<file path="src/rtl/mux_sel_rr_arbiter_if.sv">
// mux_sel_rr_arbiter_if: request/grant/select bundle between requesters and the mux-select arbiter
interface mux_sel_rr_arbiter_if;
  logic [3:0] req;
  logic [3:0] gnt;
  logic [1:0] sel;
  logic       busy;
  logic       timeout;
  modport master(output req, input gnt, sel, busy, timeout);
  modport slave(input req, output gnt, sel, busy, timeout);
endinterface

</file>
<file path="src/rtl/mux_sel_rr_arbiter.sv">
// mux_sel_rr_arbiter: round-robin owner arbiter driving a shared 4:1 mux select; ARB_TIMEOUT_EN enables forced release after MAX_HOLD cycles
module mux_sel_rr_arbiter #(
  parameter int MAX_HOLD = 16,
  parameter int CNT_W    = 5
) (
  input logic                   clk,
  input logic                   rst_n,
  mux_sel_rr_arbiter_if.slave   bus
);
  localparam logic [0:0] IDLE = 1'b0;
  localparam logic [0:0] BUSY = 1'b1;
  if (MAX_HOLD < 2 || (2 ** CNT_W) <= MAX_HOLD) begin : g_cfg_err
    $error("mux_sel_rr_arbiter: need MAX_HOLD >= 2 and 2**CNT_W > MAX_HOLD");
  end
  logic [0:0] state_q, state_d;
  logic [3:0] gnt_q, gnt_d;
  logic [1:0] sel_q, sel_d;
  logic [1:0] ptr_q, ptr_d;
  logic [3:0] rot;
  logic [1:0] off;
  logic [1:0] pick;
  logic       expire;
`ifdef ARB_TIMEOUT_EN
  logic [CNT_W-1:0] hold_q, hold_d;
  logic             timeout_q, timeout_d;
  assign expire = state_q == BUSY && bus.req[sel_q] && hold_q == CNT_W'(MAX_HOLD - 1);
  // hold counter restarts on every grant and saturates while the owner keeps it
  always_comb begin
    hold_d    = state_q == IDLE ? '0 : (hold_q == {CNT_W{1'b1}} ? hold_q : hold_q + 1'b1);
    timeout_d = expire;
  end
  assign bus.timeout = timeout_q;
`else
  assign expire      = 1'b0;
  assign bus.timeout = 1'b0;
`endif
  // rotate requests so index 0 is the pointer, then take the first set bit
  always_comb begin
    for (int i = 0; i < 4; i++) rot[i] = bus.req[2'(ptr_q + 2'(i))];
    off  = rot[0] ? 2'd0 : rot[1] ? 2'd1 : rot[2] ? 2'd2 : 2'd3;
    pick = ptr_q + off;
  end
  // grant from IDLE, release from BUSY; sel only moves on a grant so the mux holds through the gap
  always_comb begin
    state_d = state_q;
    gnt_d   = gnt_q;
    sel_d   = sel_q;
    ptr_d   = ptr_q;
    if (state_q == IDLE && |bus.req) begin
      state_d = BUSY;
      gnt_d   = 4'b0001 << pick;
      sel_d   = pick;
    end else if (state_q == BUSY && (!bus.req[sel_q] || expire)) begin
      state_d = IDLE;
      gnt_d   = '0;
      ptr_d   = sel_q + 2'd1;
    end
  end
  // state registers with synchronous active-low reset
  always_ff @(posedge clk) begin
    if (!rst_n) begin
      state_q <= IDLE;
      gnt_q   <= '0;
      sel_q   <= '0;
      ptr_q   <= '0;
`ifdef ARB_TIMEOUT_EN
      hold_q    <= '0;
      timeout_q <= 1'b0;
`endif
    end else begin
      state_q <= state_d;
      gnt_q   <= gnt_d;
      sel_q   <= sel_d;
      ptr_q   <= ptr_d;
`ifdef ARB_TIMEOUT_EN
      hold_q    <= hold_d;
      timeout_q <= timeout_d;
`endif
    end
  end
  assign bus.gnt  = gnt_q;
  assign bus.sel  = sel_q;
  assign bus.busy = |gnt_q;
endmodule

</file>
<file path="src/flat_wrapper.sv">
// flat-port wrapper written by rule: the top's interface ports become plain ports
module mux_sel_rr_arbiter_flat 
#(
  parameter int MAX_HOLD = 16,
  parameter int CNT_W    = 5
)
  (clk, rst_n, bus_req, bus_gnt, bus_sel, bus_busy, bus_timeout);
  mux_sel_rr_arbiter_if bus_i ();
  input logic clk;
  input logic rst_n;
  input wire logic [$bits(bus_i.req)-1:0] bus_req;
  output wire logic [$bits(bus_i.gnt)-1:0] bus_gnt;
  output wire logic [$bits(bus_i.sel)-1:0] bus_sel;
  output wire logic [$bits(bus_i.busy)-1:0] bus_busy;
  output wire logic [$bits(bus_i.timeout)-1:0] bus_timeout;
  assign bus_i.req = bus_req;
  assign bus_gnt = bus_i.gnt;
  assign bus_sel = bus_i.sel;
  assign bus_busy = bus_i.busy;
  assign bus_timeout = bus_i.timeout;
  mux_sel_rr_arbiter #(.MAX_HOLD(MAX_HOLD), .CNT_W(CNT_W)) u_core (.clk(clk), .rst_n(rst_n), .bus(bus_i));
endmodule
</file>
<file path="config.mk">
export PLATFORM = ihp-sg13g2
export DESIGN_NAME = mux_sel_rr_arbiter_flat
export DESIGN_NICKNAME = d
export VERILOG_FILES = /design/src/rtl/mux_sel_rr_arbiter_if.sv /design/src/rtl/mux_sel_rr_arbiter.sv /design/src/flat_wrapper.sv
export SDC_FILE = /design/constraint.sdc
export NUM_CORES = 1
export LEC_CHECK = 0
export BUFFER_PORTS_ARGS = -buffer_cell sg13g2_buf_4
export CAP_MARGIN = 25
export CORE_MARGIN = 22
export CORE_UTILIZATION = 25
export DETAILED_ROUTE_END_ITERATION = 8
export GPL_TIMING_DRIVEN = 0
export SLEW_MARGIN = 20
export SYNTH_ARGS = -nofsm -noshare
export SYNTH_HDL_FRONTEND = slang
export SYNTH_SLANG_ARGS = --single-unit
</file>
<file path="constraint.sdc">
create_clock -name clk -period 1.16 [get_ports clk]
set_input_delay 0.116 -clock clk [delete_from_list [all_inputs] [get_ports clk]]
set_output_delay 0.116 -clock clk [all_outputs]
set_load 0.1 [all_outputs]
</file>
## Yosys cells after proc, flatten, opt, wreduce, memory -nomap -nowiden

Index checks and enable logic that the tools add are counted.

| cells by class | value |
|---|---|
| order comparisons | 4 |
| bitwise operators | 2 |
| reductions and logical operators | 7 |
| shift operators | 1 |
| add/subtract/negate cells | 4 |
| mux-type cells | 15 |

Operators with widths:

| kind | number |
|---|---|
| 2-bit by 3-bit less-than comparator with 1-bit output (second input constant) | 4 |
| 1-bit binary-select mux with 2-bit select | 4 |
| 4-bit two-way mux | 2 |
| 4-bit OR reduction | 2 |
| 1-bit two-way mux | 7 |
| 2-bit by 1-bit adder with 2-bit output (second input constant) | 2 |
| 2-bit two-way mux | 2 |
| 1-bit by 2-bit << shifter with 4-bit output (first input constant) | 1 |
| 2-bit adder | 1 |
| 2-bit adder (second input constant) | 1 |
| 1-bit logical AND | 2 |
| 1-bit NOT | 2 |
| 2-bit AND reduction | 1 |
| 2-bit nonzero test | 1 |
| 1-bit logical NOT | 1 |

| word-level totals | value |
|---|---|
| input port bits | 6 |
| output and inout port bits | 8 |
| logic and storage cells | 37 |
| register bits | 9 |

## Depth between registers and ports, before layout

Gate-level depths: netlist (run 1).

| logic depth | value |
|---|---|
| word-level depth | 9 |
| depth in mapped cells | 6 |
| depth with buffers taken out | 5 |

## Least setup slack after synthesis (run 1)

Ideal clock, no wire load.

| path | value |
|---|---|
| path type | reg2reg |
| start point | reg u_core.sel_q[1] (netlist: u_core.bus.sel[1]) |
| end point | reg u_core.gnt_q[1] (netlist: u_core.bus.gnt[1]) |
| required time | 1.039 ns |
| path slack | -0.089 ns |
| data arrival time | 1.127 ns |
| stages on the path, launching flop included | 6 |
| clock period less this slack | 1.249 ns |
| buffers on the path | 0 |
| library setup time | 0.121 ns |
| cells stage by stage | dfrbpq_1 -> mux2_1 -> nor3_1 -> nor3_2 -> a22oi_1 -> nor2_1 |

| between the ends | value |
|---|---|
| cells in the longest elaborated chain, start to end | 5 |

Ends and longest elaborated chain:

| what | RTL line | source |
|---|---|---|
| start: declaration | mux_sel_rr_arbiter.sv:17 | `logic [1:0] sel_q, sel_d;` |
| start signal: assignment | mux_sel_rr_arbiter.sv:73 | `sel_q <= sel_d;` |
| 1-bit binary-select mux with 2-bit select | mux_sel_rr_arbiter.sv:53 | `end else if (state_q == BUSY && (!bus.req[sel_q] \|\| expire)) begin` |
| 1-bit two-way mux (implied by the code) | mux_sel_rr_arbiter.sv:53 |  |
| 1-bit logical NOT | mux_sel_rr_arbiter.sv:53 |  |
| 1-bit logical AND | mux_sel_rr_arbiter.sv:53 |  |
| 2-bit nonzero test (no source line) | n/a |  |
| end signal: assignment | mux_sel_rr_arbiter.sv:72 | `gnt_q <= gnt_d;` |
| end: declaration | mux_sel_rr_arbiter.sv:16 | `logic [3:0] gnt_q, gnt_d;` |

Every way passes these cells. The select of a mux whose other input is x is not followed.
A chain may end at the register's enable or synchronous reset.

## Worst setup path after layout (run 1)

| path | value |
|---|---|
| start point | reg u_core.ptr_q[1] |
| end point | reg u_core.sel_q[1] (netlist: u_core.bus.sel[1]) |

| between the ends | value |
|---|---|
| cells in the longest elaborated chain, start to end | 7 |
| elaborated cells between the ends (all ways) | 12 |
| those cells by class | add/sub: 3; mux: 9 |

Ends and longest elaborated chain:

| what | RTL line | source |
|---|---|---|
| start: declaration | mux_sel_rr_arbiter.sv:18 | `logic [1:0] ptr_q, ptr_d;` |
| start signal: assignment | mux_sel_rr_arbiter.sv:74 | `ptr_q <= ptr_d;` |
| 2-bit adder | mux_sel_rr_arbiter.sv:39 | `for (int i = 0; i < 4; i++) rot[i] = bus.req[2'(ptr_q + 2'(i))];` |
| 1-bit binary-select mux with 2-bit select | mux_sel_rr_arbiter.sv:39 |  |
| 1-bit two-way mux (implied by the code) | mux_sel_rr_arbiter.sv:39 |  |
| 1-bit two-way mux | mux_sel_rr_arbiter.sv:40 | `off = rot[0] ? 2'd0 : rot[1] ? 2'd1 : rot[2] ? 2'd2 : 2'd3;` |
| 2-bit two-way mux (2 in a row) | mux_sel_rr_arbiter.sv:40 |  |
| 2-bit adder (*) | mux_sel_rr_arbiter.sv:41 | `pick = ptr_q + off;` |

Mark *: on every way between the ends. The rest lies on a longest branch, timed or not. The select of a mux whose other input is x is not followed.

==> impl_metrics.tcl, run 1 <==
set metrics [dict create \
    ff2ff_setup_slack_ns 0.07 \
    critical-path-max-stage-delay_ns 0.19 \
    drv_fanout 0 \
    seq_power_share_pct 53.3 \
    total_power_w 0.000891 \
    die_h_um 110 \
    design.die.area_mm2 0.0121 \
    power.internal_w 0.000617 \
    relSlewSlack_pct 89.6 \
    cts_sinks 9 \
    status "finished, final reports clean" \
    startpoint "u_core.ptr_q[1]$_SDFFE_PN0P_" \
    path_class "reg2reg" \
    crit_end "u_core.bus.sel[1]$_SDFFE_PN0P_" \
    peakVddDrop_v 0.00260 \
    yosysTopAreaCellShare_pct 40.4 \
    place_congestion 0.477 \
    hp-class "in2reg" \
    period_needed_ns 1.09 \
    cts_root_buf "buf_2" \
    postCtsSetupBuffers 0 \
    r2r_start "u_core.ptr_q[1]$_SDFFE_PN0P_" \
    yosysWarningCount 1 \
    crit_top_cell "and2_1" \
    area_delta_synth_final_pct 25.4 \
    clk_pin_slew_ns 0.06 \
    hold_viol 0 \
    path_buf_inv 2 \
    cts_hold_buffers 0 \
    diodes 0 \
    netlist_area_mm2 0.00109 \
    postSynthCellCount 74 \
    nWellTaps 0 \
    initial_utilization_pct 25.8 \
    vias_per_cell 5.43 \
    finalClockSkew_ns 0.00545 \
    p_sw_w 0.000275 \
    ys_types 27 \
    leakage_nw 180 \
    tightest_slew_ns 0.261 \
    hpwl_um 1680 \
    critPathLaunchType "flip-flop" \
    p_comb_share_pct 32.5 \
    die-width_um 110 \
    worst-path-stages 7 \
    setup_viol 0 \
    first_iter_violations 37 \
    gr-usage-all-layers_pct 2.62 \
    grt_max_degree 9 \
    cp.required_ns 1.21 \
    cts_buffers 3 \
    num_vias 538 \
    portBuffers 12 \
    ios 14 \
    period_share_pct 93.6 \
    r2r_cells 7 \
    grt_pass1_wl_um 3510 \
    synth_area_leaders "dfrbpq_1 40%, nor2b_1 5.8%, mux2_1 5.0%, nor2_1 4.7%, a21oi_1 4.2%" \
    clkLatencyLatePin_ns 0.16 \
    fmax_ghz 0.921 \
    power.density_mw_per_mm2 651 \
    cp_top_family "compound AO/OA/AOI/OAI gates" \
    nets 106 \
    h-tree-depth 1 \
    drc_errors 0 \
    crit_path_end_kind "flip-flop" \
    final_max_slew_viol_count 0 \
    grt_overflow 0 \
    yosys.area.top_type "dfrbpq_1" \
    reg2reg_to "u_core.bus.sel[1]$_SDFFE_PN0P_" \
    rsz0062_at_grt "false" \
    cts_tree "built" \
    cts.path.max_buffers 2 \
    wl_um 2050 \
    crit_path_max_fanout 8 \
    grt_pass1_vias 577 \
    worst_path_max_delay_cell "dfrbpq_1" \
    fillers 305 \
    arrival_ns 1.14 \
    synth-seq-cells 9 \
    antenna_left 0 \
    swShare_pct 30.8 \
    rows 17 \
    cp_cell_sequence "buf_8, buf_2, a21o_1, a221oi_1, and2_1, mux2_1, and2_1" \
    routedWlPerCell_um 20.7 \
    antenna_found_initial 0 \
    timing.max_cap.violations 0 \
    utilization_pct 32.4 \
    pwr-share-clk_pct 14.2 \
    synth_seq_area_share_pct 40.4 \
    core_area_mm2 0.00423 \
    tns_ns 0 \
    avgSynthCellArea_um2 14.8 \
    drive_above_1_share_pct 23.2 \
    drtPass1Iterations 4 \
]
-- cell type report --
class | count | area, µm² | area share (%)
buffer | 2 | 30.8 | 2.25
sequential | 9 | 443 | 32.3
timing repair buffer | 13 | 183 | 13.4
multi-input combinational | 56 | 581 | 42.4
tie | 10 | 72.6 | 5.30
clock inverter | 1 | 5.44 | 0.397
clock buffer | 3 | 27.2 | 1.99
inverter | 5 | 27.2 | 1.99
-- timing repair --
item,4_1_cts,5_1_grt
gates resized for setup,0,2
setup endpoints to repair,0,6
endpoints found under the hold margin,0,0
-- worst register-to-register path, stage delays in order, from the launching register on --
cell and delay, ns:
dfrbpq_1 0.19, buf_8 0.08, buf_2 0.10, a21o_1 0.12, a221oi_1 0.15, and2_1 0.16
mux2_1 0.11, and2_1 0.08
-- synth_stat cells --
library cell / n
nand3b_1: 1
buf_8: 1
a21o_1: 2
nand3_1: 2
nor3_2: 2
buf_1: 1
nand2_1: 4
a21oi_2: 1
xor2_1: 1
tielo: 1
dfrbpq_1: 9
nand2b_1: 3
inv_1: 5
a21oi_1: 5
a221oi_1: 2
mux2_1: 3
a22oi_1: 2
nor2_1: 7
and2_1: 4
tiehi: 1
or2_1: 1
and4_1: 1
nor2_2: 1
o21ai_1: 2
or4_1: 1
nor2b_1: 7
nor3_1: 4
-- how the worst min path moves through the flow --
stage	from	to	depth (start not counted)
after floorplan	rst_n	u_core.bus.sel[1]$_SDFFE_PN0P_	1
after global placement	rst_n	u_core.bus.sel[0]$_SDFFE_PN0P_	2
after detailed placement	rst_n	u_core.bus.sel[1]$_SDFFE_PN0P_	2
after CTS	rst_n	u_core.bus.sel[1]$_SDFFE_PN0P_	2
after global routing	rst_n	u_core.bus.sel[1]$_SDFFE_PN0P_	2
final	rst_n	u_core.bus.sel[1]$_SDFFE_PN0P_	2
-- placed cells by master, fill, tap and decap left out, types with 3 or more instances in the layout --
cell type	count
a21oi_1	5
and2_1	4
buf_2	4
buf_4	12
dfrbpq_1	8
inv_1	6
mux2_1	3
nand2_1	4
nand2b_1	3
nor2_1	7
nor2b_1	7
nor3_1	4
tiehi	9
-- power by group through the flow --
stage | clock network, W | registers, W | logic [W]
CTS | 0.000131 | 0.000475 | 0.000289
detailed placement | 0 | 0.000483 | 0.000289
floorplan | 0 | 0.000542 | 0.000153
global route | 0.000139 | 0.000477 | 0.000313
global placement | 0 | 0.000481 | 0.000285
finish | 0.000127 | 0.000475 | 0.000290
-- sequential cells by signal, indices dropped and copies added (netlist names) --
register        count
u_core.ptr_q        2
u_core.state_q      1
u_core.bus.sel      2
u_core.bus.gnt      4
-- per-layer routing --
layer	wire, µm	global-route usage, %	vias to the layer above	share of wire (%)
Metal4	48	0	0	2.3
Metal2	1290	7.62	228	63
Metal3	703	3.41	13	34
Metal5	0	0	-	0
Metal1	-	-	297	-
-- logic make-up (layout without fill, tap and decap cells) --
family          Yosys count  after routing  synth area share [%]
buf+inv                   7             24                  5.32
compound gates           14             14                  14.1
mux                       3              3                  4.98
xor+xnor                  1              1                  1.33
flops                     9              9                  40.4
other cells               2             10                  1.33
simple gates             38             38                  32.6
-- metrics by stage --
step	area, µm²	hold WS [ns]	worst slack [ns]	cells
after floorplan	1150	0.203	0.0253	82
after global placement	1330	0.275	0.193	94
after detailed placement	1330	0.280	0.0339	95
after CTS	1370	0.0986	0.0218	99
after global routing	1370	0.0975	0.0000879	99
final	1370	0.101	0.0743	99
No activity file was read; power rests on OpenSTA's default activity.
==> inputs of run 2 (changes only) <==
--- a/config.mk
+++ b/config.mk
@@ -5,11 +5,12 @@
 export SDC_FILE = /design/constraint.sdc
 export NUM_CORES = 1
 export LEC_CHECK = 0
+export ABC_AREA = 1
 export BUFFER_PORTS_ARGS = -buffer_cell sg13g2_buf_4
 export CAP_MARGIN = 25
-export CORE_MARGIN = 22
-export CORE_UTILIZATION = 25
+export CORE_AREA = 22 22 85 88
 export DETAILED_ROUTE_END_ITERATION = 8
+export DIE_AREA = 0 0 107 110
 export GPL_TIMING_DRIVEN = 0
 export SLEW_MARGIN = 20
 export SYNTH_ARGS = -nofsm -noshare
==> run 2 against run 1 <==
Effect of this change:
- core utilization increased by 6.1 points
- worst hold slack improved by 0.021 ns
- power increased by 26%
- critical path type unchanged
- highest routed layer unchanged
==> impl_metrics.tcl, run 2 <==
set metrics [dict create \
    drc_errors 0 \
    antenna_found_initial 0 \
    grt_pass1_wl_um 3650 \
    path_class "reg2reg" \
    final_max_slew_viol_count 0 \
    rows 17 \
    gr-usage-all-layers_pct 2.75 \
    pwr-share-clk_pct 10.7 \
    fillers 263 \
    antenna_left 0 \
    worst_path_max_delay_cell "dfrbpq_2" \
    postSynthCellCount 97 \
    initial_utilization_pct 28.9 \
    synth_area_leaders "dfrbpq_1 38%, nand2_1 19%, a21oi_1 11%, nand3_1 6.2%, nand2_2 4.7%" \
    cts_buffers 3 \
    portBuffers 12 \
    arrival_ns 1.14 \
    r2r_cells 9 \
    period_needed_ns 1.11 \
    vias_per_cell 5.32 \
    avgSynthCellArea_um2 12.0 \
    fmax_ghz 0.905 \
    largest_reg_flops 4 \
    clk_pin_slew_ns 0.06 \
    ff2ff_setup_slack_ns 0.05 \
    h-tree-depth 1 \
    crit_path_end_kind "flip-flop" \
    yosysWarningCount 1 \
    first_iter_violations 73 \
    yosys-top-cells-count "31 x nand2_1, 14 x a21oi_1, 9 x dfrbpq_1, 8 x inv_1, 8 x nand3_1" \
    crit_path_max_fanout 7 \
    num_vias 686 \
    area_delta_synth_final_pct 33.2 \
    grt_overflow 0 \
    power.density_mw_per_mm2 720 \
    critPathLaunchType "flip-flop" \
    critical-path-max-stage-delay_ns 0.23 \
    period_share_pct 95.3 \
    whs_ns 0.122 \
    drive_above_1_share_pct 28.7 \
    crit_end "u_core.bus.gnt[0]$_SDFFE_PN0P_" \
    core_area_mm2 0.00404 \
    nets 136 \
    dp_cells 117 \
    status "finished, final reports clean" \
    reg2reg_to "u_core.bus.gnt[0]$_SDFFE_PN0P_" \
    p_sw_w 0.000431 \
    seq_power_share_pct 45.4 \
    power.internal_w 0.000690 \
    drv_fanout 0 \
    die_h_um 110 \
    ys_types 19 \
    timing.max_cap.violations 0 \
    route.metal3.wl_um 841 \
    synth_seq_area_share_pct 37.7 \
    hp-class "in2reg" \
    finalClockSkew_ns 0.00107 \
    synth-seq-cells 9 \
    cp_cell_sequence "buf_1, nand2_1, nand3_1, a21oi_2, nand2b_1, nand2_1, nand2_2, nand2_2, a21oi_2" \
    wl_um 2280 \
    routedWlPerCell_um 17.6 \
    final_common_cell "nand2_1" \
    swShare_pct 38.4 \
    place_congestion 0.453 \
    startpoint "u_core.ptr_q[0]$_SDFFE_PN0P_" \
    utilization_pct 38.5 \
    final_cells 129 \
    synth_most_common_cell "nand2_1" \
    clkLatencyLatePin_ns 0.15 \
    diodes 0 \
    setup_viol 0 \
    yosysTopAreaCellShare_pct 37.7 \
    final_cell_mix "26 x nand2_1, 12 x buf_4, 10 x nand2_2, 10 x a21oi_1" \
    die-width_um 107 \
    yosys.area.top_type "dfrbpq_1" \
    tightest_slew_ns 0.173 \
    hpwl_um 1800 \
    cp.required_ns 1.20 \
    cts_sinks 9 \
    relSlewSlack_pct 93.1 \
    ios 14 \
    ys.flop_type "dfrbpq_1" \
    grt_pass1_vias 667 \
    design.die.area_mm2 0.0118 \
    p_comb_share_pct 43.9 \
    cts_hold_buffers 0 \
    grt_max_degree 9 \
    r2r_start "u_core.ptr_q[0]$_SDFFE_PN0P_" \
    peakVddDrop_v 0.00455 \
    leakage_nw 163 \
    netlist_area_mm2 0.00117 \
    metal2Wirelength_um 1370 \
    nWellTaps 0 \
    cts_tree "built" \
    hold_viol 0 \
    wl_metal4_um 69 \
    rsz0062_at_grt "true" \
    cts.path.max_buffers 2 \
    cts_root_buf "buf_2" \
    drtPass1Iterations 4 \
]
run 2: changes by cell type after synthesis, moves of 3 or more:
| cell | delta |
|---|---|
| nand2_1 | +27 |
| o21ai_1 | +4 |
| nor2b_1 | -6 |
| nor2_1 | -4 |
| a21oi_1 | +9 |
| and2_1 | -4 |
| nand2_2 | +5 |
| inv_1 | +3 |
| nor3_1 | -4 |
| nand3_1 | +6 |
| mux2_1 | -3 |
run 2: what timing repair did:
action | in CTS | in global routing
resized for setup | 1 | 12
setup buffers | 0 | 8
pin swaps | 0 | 15
endpoints found under the setup margin | 1 | 5
run 2: power by group through the flow:
stage / combinational [W] / clock, W / sequential, W
floorplan: 0.000229 / 0 / 0.000612
global placement: 0.000432 / 0 / 0.000515
detailed placement: 0.000437 / 0 / 0.000515
CTS: 0.000439 / 0.000127 / 0.000509
global route: 0.000531 / 0.000138 / 0.000511
finish: 0.000492 / 0.000120 / 0.000509
run 2: worst min path at each step:
| stage | slack [ns] | endpoint | depth (start not counted) | startpoint |
|---|---|---|---|---|
| floorplan | 0.20 | u_core.bus.sel[1]$_SDFFE_PN0P_ | 2 | rst_n |
| global placement | 0.29 | u_core.ptr_q[1]$_SDFFE_PN0P_ | 3 | rst_n |
| detailed placement | 0.29 | u_core.ptr_q[1]$_SDFFE_PN0P_ | 3 | rst_n |
| CTS | 0.11 | u_core.ptr_q[1]$_SDFFE_PN0P_ | 3 | rst_n |
| global route | 0.12 | u_core.ptr_q[0]$_SDFFE_PN0P_ | 3 | rst_n |
| finish | 0.12 | u_core.ptr_q[1]$_SDFFE_PN0P_ | 3 | rst_n |
run 2: area by class of cell:
type	count	area [µm²]	area share [%]
plain buffers	1	7.26	0.466
tie cells	10	72.6	4.66
inverters	11	76.2	4.90
clock buffers	3	27.2	1.75
repair buffers	20	249	16.0
multi-input cells	74	673	43.2
flip-flops and latches	9	446	28.7
clock inverters	1	5.44	0.350
run 2: through the flow:
| step | total power [W] | TNS [ns] | setup WS, ns | cell area (µm²) |
|---|---|---|---|---|
| global placement | 0.000947 | 0 | 0.0574 | 1400 |
| CTS | 0.00107 | 0 | 0.00312 | 1440 |
| floorplan | 0.000841 | 0 | 0.0231 | 1230 |
| detailed placement | 0.000952 | 0 | 0.0241 | 1400 |
| global route | 0.00118 | -0.156 | -0.0441 | 1560 |
| finish | 0.00112 | 0 | 0.0548 | 1560 |
run 2: critical path, delay by kind of cell, from the launching register on:
family / cells / cell delay (ns)
AO/OA/AOI/OAI: 2 / 0.18
AND/OR/NAND/NOR: 6 / 0.52
buffers and inverters: 1 / 0.08
flip-flops: 1 / 0.23
run 2: per-layer routing:
metal   vias up  track usage (%)  share of wire [%]
Metal4        0                0                3.0
Metal3       13             3.60                 37
Metal5        -                0                  0
Metal2      300             7.88                 60
Metal1      373                -                  -
run 2: cell families after synthesis:
| logic type | count (synthesis) | share of synthesized area, % |
|---|---|---|
| other | 2 | 1.24 |
| AND/OR/NAND/NOR | 53 | 37.4 |
| buffers and inverters | 12 | 6.83 |
| flip-flops | 9 | 37.7 |
| XOR/XNOR | 1 | 1.24 |
| AO/OA/AOI/OAI | 20 | 15.5 |
==> inputs of run 3 (changes only) <==
--- a/config.mk
+++ b/config.mk
@@ -5,7 +5,6 @@
 export SDC_FILE = /design/constraint.sdc
 export NUM_CORES = 1
 export LEC_CHECK = 0
-export ABC_AREA = 1
 export BUFFER_PORTS_ARGS = -buffer_cell sg13g2_buf_4
 export CAP_MARGIN = 25
 export CORE_AREA = 22 22 85 88
==> run 3 against run 2 <==
Effect of this change:
- worst hold slack lost 0.018 ns
- core utilization shrank 4.4 points
- wire length shrank 9.5%
- fmax grew 4.3%
- first-iteration DRC count shrank 37%
- critical endpoint is now u_core.bus.sel[0]$_SDFFE_PN0P_
- sequential share of layout area grew 3.6 points
- combinational power shrank 40%
- register-to-register slack gained 0.05 ns
- clock power is essentially flat
- critical path depth shrank 2
==> impl_metrics.tcl, run 3 (synthesis gave the netlist of run 1 again) <==
set metrics [dict create \
    grt_pass1_wl_um 3410 \
    power.density_mw_per_mm2 647 \
    cts_buffers 3 \
    rsz0062_at_grt "false" \
    grt_overflow 0 \
    drive_above_1_share_pct 24.2 \
    postCtsSetupBuffers 0 \
    diodes 0 \
    path_class "reg2reg" \
    whs_ns 0.104 \
    leakage_nw 171 \
    final_cell_mix "13 x buf_4, 9 x tiehi, 7 x nor2b_1, 7 x nor2_1, 7 x dfrbpq_1" \
    clkLatencyLatePin_ns 0.16 \
    num_vias 548 \
    drtPass1Iterations 4 \
    vias_per_cell 5.54 \
    core_area_mm2 0.00404 \
    critPathLaunchType "flip-flop" \
    relSlewSlack_pct 89.4 \
    wl_um 2060 \
    tns_ns 0 \
    cts_root_buf "buf_2" \
    clk_pin_slew_ns 0.06 \
    area_delta_synth_final_pct 26.1 \
    nWellTaps 0 \
    die-width_um 107 \
    crit_path_end_kind "flip-flop" \
    cts_tree "built" \
    cp_cell_sequence "buf_8, buf_4, nor2b_1, o21ai_1, and4_1, or2_1, and2_1" \
    period_share_pct 91.3 \
    multi_input_area_um2 581 \
    crit_path_max_fanout 8 \
    r2r_cells 7 \
    status "finished, final reports clean" \
    fillers 277 \
    cts.path.max_buffers 2 \
    arrival_ns 1.11 \
    antenna_left 0 \
    design.die.area_mm2 0.0118 \
    ios 14 \
    first_iter_violations 46 \
    drc_errors 0 \
    tightest_slew_ns 0.266 \
    setup_viol 0 \
    critical-path-max-stage-delay_ns 0.22 \
    gr-usage-all-layers_pct 2.66 \
    finalClockSkew_ns 0.00665 \
    rows 17 \
    place_congestion 0.467 \
    final_max_slew_viol_count 0 \
    portBuffers 12 \
    nets 106 \
    grt_pass1_vias 567 \
    final_common_cell "buf_4" \
    antenna_found_initial 0 \
    grt_max_degree 9 \
    period_needed_ns 1.06 \
    hold_depth 2 \
    seq_area_um2 445 \
    die_h_um 110 \
    final_cells 99 \
    dp_cells 95 \
    timing.max_cap.violations 0 \
    routedWlPerCell_um 20.8 \
    fmax_ghz 0.944 \
    hp-class "in2reg" \
    largest_reg_flops 4 \
    initial_utilization_pct 27.0 \
    drv_fanout 0 \
    h-tree-depth 1 \
    hold_viol 0 \
    worst_path_max_delay_cell "and4_1" \
    cts_sinks 9 \
    peakVddDrop_v 0.00304 \
    cp.required_ns 1.21 \
]
run 3: changes by cell type in the layout (fill, tap and decap cells not counted), moves of 3 or more:
cell,previous run,this run
o21ai_1,6,2
nand2_1,26,4
inv_1,9,6
and2_1,0,3
a21oi_2,4,1
a21oi_1,10,5
nand3_1,8,2
nor3_1,0,4
inv_4,3,0
mux2_1,0,3
nor2_1,3,7
nor2b_1,1,7
buf_1,8,1
nand2_2,10,0
run 3: power by group:
group / switching, W / internal, W
sequential: 0.0000183 / 0.000458
clock: 0.0000666 / 0.0000540
combinational: 0.000186 / 0.000108
run 3: path summary, 6_finish.rpt:
check / slack (ns) / end / startpoint
setup / recovery: 0.10 / u_core.bus.sel[0]$_SDFFE_PN0P_ / u_core.ptr_q[1]$_SDFFE_PN0P_
hold / removal: 0.10 / u_core.bus.sel[1]$_SDFFE_PN0P_ / rst_n
setup reg to reg: 0.10 / u_core.bus.sel[0]$_SDFFE_PN0P_ / u_core.ptr_q[1]$_SDFFE_PN0P_
hold reg to reg: 0.32 / u_core.bus.gnt[3]$_SDFFE_PN0P_ / u_core.bus.gnt[3]$_SDFFE_PN0P_
run 3: metal layers:
layer   GRT usage [%]  wire [µm]
Metal2           7.48       1180
Metal3           3.60        823
Metal4              0         55
Metal5              0          0
run 3: final cells by class:
class | instances | area share (%)
flip-flops and latches | 9 | 32.3
multi-input cells | 56 | 42.2
repair buffers | 13 | 13.7
clock buffers | 3 | 1.98
inverters | 5 | 1.98
tie cells | 10 | 5.27
clock inverters | 1 | 0.395
plain buffers | 2 | 2.24
run 3: critical path, delay by kind of cell, from the launching register on:
family | cells | cell delay, ns
AO/OA/AOI/OAI | 1 | 0.13
buffers and inverters | 2 | 0.17
flip-flops | 1 | 0.20
AND/OR/NAND/NOR | 4 | 0.46
run 3: through the flow:
step	worst slack (ns)	area [µm²]	utilization [%]	power (W)
finish	0.101	1380	34.1	0.000891
CTS	0.0277	1370	33.8	0.000892
floorplan	0.0253	1150	-	0.000695
global placement	0.201	1330	32.8	0.000765
detailed placement	0.0586	1330	33.0	0.000771
global route	0.0101	1380	34.1	0.000930
run 3: timing repair:
item                                    CTS  global route
endpoints found under the setup margin    0             6
hold buffers                              0             0
resized for setup                         0             4
